$ cat config.mk
export PLATFORM = asap7
export DESIGN_NAME = pipeline_controller
export DESIGN_NICKNAME = d
export VERILOG_FILES = /design/src/rtl/core_types_pkg.sv /design/src/rtl/load_use_detect.sv /design/src/rtl/pipeline_controller.sv
export SDC_FILE = /design/constraint.sdc
export NUM_CORES = 1
export LEC_CHECK = 0
export BUFFER_PORTS_ARGS = -buffer_cell BUFx4_ASAP7_75t_R
export CAP_MARGIN = 25
export CORE_UTILIZATION = 46
export CORNER = WC
export DETAILED_ROUTE_END_ITERATION = 8
export GPL_TIMING_DRIVEN = 0
export MAX_ROUTING_LAYER = M5
export PLACE_DENSITY_LB_ADDON = 0.3
export SYNTH_ARGS = -nofsm -noshare
export SYNTH_HDL_FRONTEND = slang
export SYNTH_SLANG_ARGS = --single-unit
$ cat constraint.sdc
# times in ps, capacitances in fF
create_clock -name clk -period 530 [get_ports clk]
set_input_delay 79.5 -clock clk [delete_from_list [all_inputs] [get_ports clk]]
set_output_delay 79.5 -clock clk [all_outputs]
set_load 2 [all_outputs]
$ cat src/rtl/core_types_pkg.sv
// core_types_pkg: shared pipeline types, including the stall/flush controller state and control bundle.
package core_types_pkg;
  typedef enum logic [1:0] {
    RUN      = 2'd0,
    MEM_WAIT = 2'd1,
    ERROR    = 2'd2
  } pipe_ctrl_state_t;
  typedef struct packed {
    logic hold_if;
    logic hold_dec;
    logic hold_exe;
    logic hold_mem;
    logic bubble_exe;
    logic bubble_wb;
    logic flush_dec;
  } pipe_ctrl_out_t;
  // Whole pipeline frozen, WB fed a NOP so the stalled MEM result is not retired twice.
  localparam pipe_ctrl_out_t CTRL_FREEZE   = 7'b1111_010;
  localparam pipe_ctrl_out_t CTRL_BRANCH   = 7'b0000_101;
  localparam pipe_ctrl_out_t CTRL_LOAD_USE = 7'b1100_100;
endpackage

$ cat src/rtl/load_use_detect.sv
// load_use_detect: flags a DEC instruction reading the destination of a load still in EXE.
module load_use_detect (
  input  logic [4:0] dec_addr1,
  input  logic [4:0] dec_addr2,
  input  logic       dec_use1,
  input  logic       dec_use2,
  input  logic [4:0] exe_rd,
  input  logic       exe_Rmem,
  input  logic       exe_Wreg,
  output logic       hazard
);
  assign hazard = exe_Rmem & exe_Wreg & (exe_rd != 5'd0) &
                  ((dec_use1 & (dec_addr1 == exe_rd)) | (dec_use2 & (dec_addr2 == exe_rd)));
endmodule

$ cat src/rtl/pipeline_controller.sv
// pipeline_controller: per-stage hold/bubble/flush scheduler with memory-wait FSM and perf counters.
module pipeline_controller
  import core_types_pkg::*;
#(
  parameter int MEM_TIMEOUT = 255,
  parameter int CNT_W       = 32
) (
  input  logic             clk,
  input  logic             nReset,
  input  logic [4:0]       dec_addr1,
  input  logic [4:0]       dec_addr2,
  input  logic             dec_use1,
  input  logic             dec_use2,
  input  logic [4:0]       exe_rd,
  input  logic             exe_Rmem,
  input  logic             exe_Wreg,
  input  logic             exe_branch,
  input  logic             mem_req,
  input  logic             mem_ready,
  output logic             hold_if,
  output logic             hold_dec,
  output logic             hold_exe,
  output logic             hold_mem,
  output logic             bubble_exe,
  output logic             bubble_wb,
  output logic             flush_dec,
  output logic             mem_timeout_err,
  output logic [CNT_W-1:0] stall_cycles,
  output logic [CNT_W-1:0] flush_count,
  output logic [1:0]       ctrl_state
);
  pipe_ctrl_state_t r_state, w_next;
  pipe_ctrl_out_t   w_ctl;
  logic [15:0]      r_wait, w_wait_next;
  logic [CNT_W-1:0] r_stall, r_flush;
  logic             w_load_use, w_mem_stall;

  load_use_detect u_lud (
    .dec_addr1(dec_addr1),
    .dec_addr2(dec_addr2),
    .dec_use1 (dec_use1),
    .dec_use2 (dec_use2),
    .exe_rd   (exe_rd),
    .exe_Rmem (exe_Rmem),
    .exe_Wreg (exe_Wreg),
    .hazard   (w_load_use)
  );

  assign w_mem_stall = mem_req & ~mem_ready & (r_state != ERROR);
  // A branch squashes the DEC instruction, so it wins over a coincident load-use.
  assign w_ctl = (r_state == ERROR || w_mem_stall) ? CTRL_FREEZE :
                 exe_branch ? CTRL_BRANCH :
                 w_load_use ? CTRL_LOAD_USE : '0;

  always_comb begin
    w_next      = r_state;
    w_wait_next = r_wait;
    case (r_state)
      RUN: if (w_mem_stall) begin
        w_next      = MEM_WAIT;
        w_wait_next = 16'd1;
      end
      MEM_WAIT: if (!w_mem_stall) begin
        w_next      = RUN;
        w_wait_next = '0;
      end else if (r_wait == 16'(MEM_TIMEOUT)) w_next = ERROR;
      else w_wait_next = r_wait + 16'd1;
      default: w_next = ERROR;
    endcase
  end

  always_ff @(posedge clk) begin
    if (!nReset) begin
      r_state <= RUN;
      r_wait  <= '0;
      r_stall <= '0;
      r_flush <= '0;
    end else begin
      r_state <= w_next;
      r_wait  <= w_wait_next;
      if (w_ctl.hold_if && r_state != ERROR && !(&r_stall)) r_stall <= r_stall + CNT_W'(1);
      if (w_ctl.flush_dec && !(&r_flush)) r_flush <= r_flush + CNT_W'(1);
    end
  end

  assign {hold_if, hold_dec, hold_exe, hold_mem, bubble_exe, bubble_wb, flush_dec} = nReset ? w_ctl : '0;
  assign mem_timeout_err = (r_state == ERROR);
  assign stall_cycles    = r_stall;
  assign flush_count     = r_flush;
  assign ctrl_state      = r_state;
endmodule

==> metrics.txt, run 1 <==
clock latency on the worst-skew pair 95 ps; fmax 1910 MHz; final worst path period share 98.6%; Wirelength per Cell 1.84 µm; Adder-Cell Fraction of Synth Area 0%; Yosys reg bits 82; GR Layer Usage M2 18.3%; root buffer cell BUFx4; ratio of cells with drive above 1 in the final layout 40.0%; Main synth FF type DFFHQNx1; maximum vdd drop 1.14 mV; largest buffer count on any clock path 2; P_int 0.206 mW; dpl ws -33.2 ps; Post-Route Setup TNS 0 ps; Vias 5,386; Final Non-Filler Cells 783; fraction of synthesized cell area in xor and xnor cells 5.70%; vias per cell 6.88; Finished Cell Area 84.0 µm²; Starting Density 47.2%; Syn Nets 587; Post-Route WL 1.44 mm; post-synthesis instance total 563; # port buffers 97; Worst Setup Path Type reg2reg; Max Clock Skew 6.87 ps; Die Height 14.1 µm; DR iter-0 viols 126; global-route wire length before repair 2.28 mm; Final Max Tran Viols 0; final setup margin 7.17 ps; syn_area_per_cell 0.120 µm²; leak pwr 1320 nW; Switching Share 23.3%; number of global-route vias before repair 5,027; Switch Pwr 0.0630 mW; CTS Sinks 82; max_slew headroom 71.1%; Synth Cell Area 67.8 µm²; share of power burned in registers 53.7%; Worst Path Required 603 ps; 1st-pass router iterations 4; hold_ws 60.6 ps; Least-Margin Pin Slew 92.6 ps; antenna cells 0; H-tree depth 3; I/O pin total 98; area post-placement 80.2 µm²; post-synthesis simple-gate area fraction 30.8%; status finished, final reports clean; crit-path max FO 10; fin crit period 523 ps; Post-DRT Antenna Nets 0; library cells used by synthesis 30; pin count of the biggest net entering global routing 14; drt drc 0; CP arrival 595 ps; GR peak layer M3; register area share after synthesis 35.3%; final layout net count 714; most common cell after layout, fill and taps aside BUFx4; M3 Use GR 18.5%; register area 23.9 µm²; Die Width 14.1 µm; Finished Core Util 58.4%; Final Setup Violations 0; HP Class in2reg; Startpoint Class flop; DIE AREA 200 µm²; CTS tree done; power share of the clock group 36.1%; max-cap viol count 0; Post-synth ARST share 0%; Clk pin slew, worst setup/hold paths 38 ps; GRT overflow 0; P&R area growth vs syn 23.9%; Placer Congestion 0.584; power per standard cell area 3220 mW/mm²; YS warnings 1; compound-gate portion of the synthesized area 16.7%; Fillers 795; Final Power 0.270 mW; crit end category flop; final hold violations 0; combinational family with the most area after synthesis simple AND/OR/NAND/NOR gates; logic gate share of total power 10.2%; core area 144 µm²; most frequent cells in the layout BUFx4 (105), INVx1 (87), DFFHQNx1 (82); total CTS buffers 9; multi-input logic area 36.1 µm²; Detail Placement HPWL 1.11 mm; row count 44; M4 Use GR 2.78%; Inst Count DP 748; gr usage total 11.5%
cell usage after synthesis, types with 7 or more instances:
cell type / n / share of area, %
OR5x1: 14 / 2.4
AND3x1: 52 / 6.7
XNOR2x2: 22 / 5.2
AND2x2: 21 / 2.7
OR2x2: 14 / 1.8
NOR2x1: 18 / 2.3
BUFx3: 13 / 1.7
DFFHQNx1: 82 / 35
BUFx2: 29 / 3.1
OR4x1: 30 / 4.5
OAI21x1: 21 / 3.6
NOR3x1: 7 / 1.7
AND4x1: 11 / 1.7
AO21x1: 32 / 4.1
OA211x2: 23 / 4.0
NAND2x1: 30 / 3.9
OR3x1: 21 / 2.7
INVx1: 88 / 5.7
OA21x2: 12 / 1.8
routing by layer:
layer  vias to the layer above  routed length (µm)
M5                           0                  59
M1                        2156                   -
M4                          78                 136
M3                         331                 721
M6                           0                   0
M2                        2821                 521
M7                           -                   0
critical path, stage by stage, from the launching register on:
cell and delay, ps:
DFFHQNx1 91, OR5x1 86, OR3x1 54, BUFx6f 36, OR4x1 61, AND3x2 39
BUFx6f 36, BUFx12f 33, NAND2x1 23, AND3x1 39
worst paths after layout:
path | startpoint | end | slack, ps | cells after the start
max | stall_cycles[2] | stall_cycles[29] | 7 | 9
max reg2reg | stall_cycles[2] | stall_cycles[29] | 7 | 9
min | nReset | flush_count[31] | 61 | 3
min reg2reg | flush_count[31] | flush_count[31] | 86 | 1
registers in the layout, indices dropped and copies added (netlist names):
register	flops
stall_cycles	32
ctrl_state	2
r_wait	16
flush_count	32
layout make-up:
cell class	count	share of cell area (%)
multi-input cells	346	42.9
flip-flops and latches	82	28.5
repair buffers	116	13.5
plain buffers	47	5.16
inverters	88	4.65
well taps	88	3.06
clock buffers	14	2.05
clock inverters	2	0.208
power by group through the flow:
| stage | Clock (mW) | Combinational, mW | Sequential [mW] |
|---|---|---|---|
| 6_report | 0.0975 | 0.0276 | 0.145 |
| 3_5_place_dp | 0 | 0.0262 | 0.152 |
| 3_3_place_gp | 0 | 0.0259 | 0.152 |
| 5_1_grt | 0.103 | 0.0287 | 0.145 |
| 2_1_floorplan | 0 | 0.0171 | 0.151 |
| 4_1_cts | 0.0990 | 0.0271 | 0.145 |
repair_timing:
action,CTS,global route
setup buffers,11,8
pin swaps,3,7
endpoints found under the setup margin,41,29
hold buffers,0,0
resized for setup,4,7
cells by family after synthesis:
group | count (synthesis)
AND/OR/NAND/NOR | 220
buffers and inverters | 135
AO/OA/AOI/OAI | 102
flip-flops | 82
XOR/XNOR | 24
Note: power is estimated with default switching activity, not from simulation.
==> run 2: changes to the inputs <==
- CORE_ASPECT_RATIO: not set -> 0.7
==> run 2 against run 1 <==
Against the previous run: die area increased by 0.39%; core utilization is 0.33 points lower; critical path depth unchanged; routed wire length is 1.8% higher; sequential share of layout area about the same; flip-flop and latch count unchanged; clock power barely moved; cell count is 1.3% lower; critical endpoint is now stall_cycles[18]; largest cell class unchanged.
==> metrics.txt, run 2 (same netlist as run 1, synthesis figures left out) <==
Post-DRT Antenna Nets 0; worst r2r src stall_cycles[3]; maximum vdd drop 1.43 mV; 1st-pass router iterations 4; antenna cells 0; Hold Buf Count CTS 0; r2r setup slk 6 ps; hold path start nReset; final worst path period share 98.9%; hold_ws 67.0 ps; global-route wire length before repair 2.34 mm; power per standard cell area 3250 mW/mm²; I/O pin total 98; Placer Congestion 0.642; total CTS buffers 9; Top Layer Used M5; Finished Cell Area 84.0 µm²; CP arrival 602 ps; DIE AREA 201 µm²; final hold violations 0; H-tree depth 3; drt drc 0; Inst Count DP 734; ratio of cells with drive above 1 in the final layout 40.5%; Max Clock Skew 7.14 ps; Fillers 762; most common cell after layout, fill and taps aside BUFx4; Clk pin slew, worst setup/hold paths 42 ps; leak pwr 1340 nW; Final Max Tran Viols 0; RSZ-0062 raised after global routing true; max_slew headroom 67.7%; Detail Placement HPWL 1.12 mm; Die Height 12.2 µm; DR iter-0 viols 96; pin count of the biggest net entering global routing 15; core area 145 µm²; Post-Route WL 1.47 mm; CP Launch Point stall_cycles[3]; Final Setup Violations 0; max-cap viol count 0; final layout net count 718; fmax 1910 MHz; Die Width 16.5 µm; crit-path max FO 10; clock latency on the worst-skew pair 97 ps; number of global-route vias before repair 5,108; CTS tree done; GRT overflow 0; Wirelength per Cell 1.90 µm; Reg2Reg Depth 9; Worst Setup Path Type reg2reg; Starting Density 46.9%; # port buffers 97; area post-placement 79.8 µm²; Least-Margin Pin Slew 103 ps; row count 37; WL M4 164 µm; CTS Sinks 82; largest buffer count on any clock path 2; Worst Path Required 607 ps; vias per cell 7.05; P&R area growth vs syn 23.9%; gr usage total 11.6%; Hold Crit Depth 3; Startpoint Class flop; Final Non-Filler Cells 773; Vias 5,450; root buffer cell BUFx4; M3 wire length 641 µm; crit end category flop; wire length on M2 622 µm; HP Class in2reg; status finished, final reports clean; fin crit period 524 ps; most frequent cells in the layout BUFx4 (106), INVx1 (87), DFFHQNx1 (82)
[run 2: through the flow]
stage	setup TNS, ps	setup WS, ps	utilization (%)	power [mW]
2_1_floorplan	0	2.21	-	0.169
3_3_place_gp	-785	-30.8	55.2	0.177
3_5_place_dp	-808	-31.3	55.2	0.178
4_1_cts	0	1.09	57.2	0.274
5_1_grt	-8.82	-2.38	58.1	0.280
6_report	0	5.82	58.1	0.273
[run 2: report_power, final]
group          switching, mW  leakage [nW]  internal (mW)
Sequential          0.000711           206          0.144
Combinational         0.0129          1100         0.0134
Clock                 0.0540          33.9         0.0464
Total                 0.0677          1340          0.204
[run 2: metal layers]
| layer | GRT usage (%) | up-vias |
|---|---|---|
| M4 | 4.24 | 58 |
| M1 | - | 2163 |
| M3 | 15.6 | 361 |
| M6 | - | 0 |
| M5 | 2.05 | 0 |
| M2 | 22.2 | 2868 |
| M7 | - | - |
[run 2: path summary, 6_finish.rpt]
| kind | end |
|---|---|
| setup / recovery | stall_cycles[18] |
| hold / removal | flush_count[31] |
| setup reg to reg | stall_cycles[18] |
| hold reg to reg | flush_count[31] |
[run 2: cell type report]
class                   instances  area (µm²)  area share (%)
multi-input cells             346        36.1            43.0
clock inverters                 4       0.379           0.451
clock buffers                  12        1.55            1.84
well taps                      74        2.16            2.57
flip-flops and latches         82        23.9            28.5
repair buffers                121        11.7            14.0
inverters                      88        3.91            4.65
plain buffers                  46        4.26            5.07
[run 2: worst max-delay path, stage by stage (launching register included)]
cell	delay [ps]
DFFHQNx1	96
OR5x1	77
OR3x1	52
BUFx6f	35
OR4x1	65
AND3x2	39
BUFx6f	36
NAND2x1	28
OA211x2	47
BUFx3	25
[run 2: timing repair]
item / in CTS / in global routing
pin swaps: 5 / 8
setup buffers: 10 / 14
gates resized for setup: 5 / 6
hold endpoints to repair: 0 / 0
endpoints found under the setup margin: 41 / 25
==> run 3: changes to the inputs <==
- SYNTH_HIERARCHICAL: not set -> 1
- SYNTH_MINIMUM_KEEP_SIZE: not set -> 0
==> run 3 against run 2 <==
Against the previous run: worst hold slack worse by 17 ps; via count rose by 0.53%; total power down 3.1%; routed wire length grew 2.0%; clock power shrank 6%; clock skew is 0.66 ps lower; synthesized cell count is 0.53% lower; critical path depth decreased by 2; critical path type unchanged; highest routed layer unchanged.
==> metrics.txt, run 3 <==
end of the worst hold path ctrl_state[1]; hold path start mem_ready; fmax 1910 MHz; share of power burned in registers 54.9%; max_slew headroom 51.6%; Post-Route Setup TNS 0 ps; crit-path max FO 7; register area share after synthesis 35.7%; P&R area growth vs syn 24.6%; CTS Sinks 82; r2r setup slk 6 ps; final layout net count 726; leak pwr 1320 nW; area post-placement 79.0 µm²; pin count of the biggest net entering global routing 14; final worst path period share 98.9%; Clk pin slew, worst setup/hold paths 39 ps; cells taking the most area after synthesis DFFHQNx1 (36%), XNOR2x2 (6.9%), INVx1 (6.1%); drt drc 0; GRT overflow 0; total CTS buffers 9; Hold Crit Depth 3; logic gate share of total power 9.7%; CP max stage cell DFFHQNx1; Fillers 779; Die Height 12.1 µm; fin crit period 524 ps; Reg2Reg Depth 7; global-route wire length before repair 2.33 mm; DIE AREA 199 µm²; Detail Placement HPWL 1.14 mm; Max stage delay on crit path 106 ps; power share of the clock group 35.4%; Die Width 16.4 µm; largest buffer count on any clock path 2; final hold violations 0; vias per cell 7.02; Post-synth ARST share 0%; Worst Path Required 624 ps; antenna cells 0; Starting Density 46.7%; row count 37; CP arrival 618 ps; 1st-pass router iterations 4; library cells used by synthesis 31; wire length on M2 603 µm; syn_area_per_cell 0.120 µm²; Final Power 0.265 mW; I/O pin total 98; worst r2r src stall_cycles[27]; YS warnings 33; worst path buffer plus inverter count 1; clock latency on the worst-skew pair 96 ps; Post-DRT Antenna Nets 0; core area 143 µm²; status finished, final reports clean; WL M4 151 µm; root buffer cell BUFx4; hold_ws 49.7 ps; DR iter-0 viols 86; register area 23.9 µm²; Placer Congestion 0.642; number of global-route vias before repair 4,925; Max Clock Skew 6.48 ps; most frequent cells in the layout BUFx4 (105), INVx1 (93), DFFHQNx1 (82); multi-input logic area 36.2 µm²; maximum vdd drop 1.26 mV; ratio of cells with drive above 1 in the final layout 42.7%; CP Cell Sequence OR5x1, OR3x1, OR4x1, AND4x1, OR2x2, OA211x2, BUFx2; Synth area leader DFFHQNx1; top-area cell type share of the netlist area 35.7%; Least-Margin Pin Slew 155 ps; M3 wire length 681 µm; Finished Cell Area 83.6 µm²; Final Max Tran Viols 0; RR Endpoint stall_cycles[12]; Worst Setup Path Type reg2reg; most common cell after layout, fill and taps aside BUFx4; Yosys reg bits 82; CP top delay family simple AND/OR/NAND/NOR gates; Startpoint Class flop; CTS tree done; Main synth FF type DFFHQNx1; crit end category flop; top-count cell post-synth INVx1; Synth Cell Area 67.1 µm²; max-cap viol count 0; post-synthesis instance total 560; Post-Route WL 1.50 mm; # port buffers 96; Wirelength per Cell 1.91 µm; P_int 0.201 mW; power per standard cell area 3170 mW/mm²; Final Setup Violations 0; Syn Nets 584; Switch Pwr 0.0626 mW; Vias 5,479; Switching Share 23.7%; H-tree depth 3; HP Class in2reg; gr usage total 11.8%; commonest cells in the netlist INVx1 (93), DFFHQNx1 (82), AND3x1 (38)
[run 3: cell types whose count changed in the layout (fill, tap and decap cells not counted), sizes merged, moves of 3 or more]
cell and delta:
AO31 -4, NAND2 -15, OR2 +5, OR3 +16, AOI211 +3, NOR2 +3, XNOR2 +6, INV +4
OA21 +4, AND2 +10, OR4 -4, AO21 -3, OA211 -7, AND3 -15
[run 3: worst max path at each step]
stage / startpoint / depth (start not counted) / end
3_3_place_gp: exe_rd[2] / 12 / stall_cycles[28]
4_1_cts: flush_count[8] / 7 / flush_count[16]
3_5_place_dp: exe_rd[2] / 12 / stall_cycles[27]
5_1_grt: stall_cycles[27] / 7 / stall_cycles[12]
2_1_floorplan: exe_rd[3] / 11 / stall_cycles[28]
6_report: stall_cycles[27] / 7 / stall_cycles[12]
[run 3: tightest hold or removal path, cell delays in order]
cell     delay, ps
BUFx4           29
OR5x1           42
AOI21x1         18
[run 3: power groups by stage]
| stage | registers [mW] | clock network (mW) | logic [mW] |
|---|---|---|---|
| 3_5_place_dp | 0.151 | 0 | 0.0241 |
| 2_1_floorplan | 0.151 | 0 | 0.0155 |
| 4_1_cts | 0.145 | 0.0943 | 0.0247 |
| 5_1_grt | 0.145 | 0.0993 | 0.0265 |
| 3_3_place_gp | 0.151 | 0 | 0.0238 |
| 6_report | 0.145 | 0.0938 | 0.0257 |
[run 3: final cells by class]
type / instances / area share [%]
buffer: 37 / 3.58
clock buffer: 13 / 1.87
tap: 74 / 2.58
sequential: 82 / 28.6
inverter: 93 / 4.87
multi-input combinational: 348 / 43.3
clock inverter: 3 / 0.262
timing repair buffer: 131 / 14.9
[run 3: per-stage QoR]
step                      cells  utilization (%)  worst slack [ps]
after floorplan             560                -              15.9
after global placement      730             55.1             -50.2
after detailed placement    730             55.1             -55.8
after CTS                   756             56.8             0.302
after global routing        781             58.2             -3.39
final                       781             58.2              6.04
[run 3: per-layer routing]
metal,up-vias,GRT usage [%],part of all wire [%]
M4,67,3.78,10
M5,0,2.97,3.9
M6,0,-,0
M1,2173,-,-
M2,2887,21.7,40
M3,352,16.0,46
M7,-,-,0
[run 3: logic make-up (layout without fill, tap and decap cells)]
group | count (synthesis) | count (layout) | synth area share, %
xor+xnor | 29 | 29 | 6.94
buf+inv | 130 | 277 | 10.4
simple gates | 225 | 225 | 31.9
flops | 82 | 82 | 35.7
compound gates | 94 | 94 | 15.1
[run 3: timing repair]
item,in CTS,in global routing
setup buffers,10,25
gates resized for setup,0,6
setup endpoints to repair,12,18
hold buffers,0,0
pin swaps,4,8
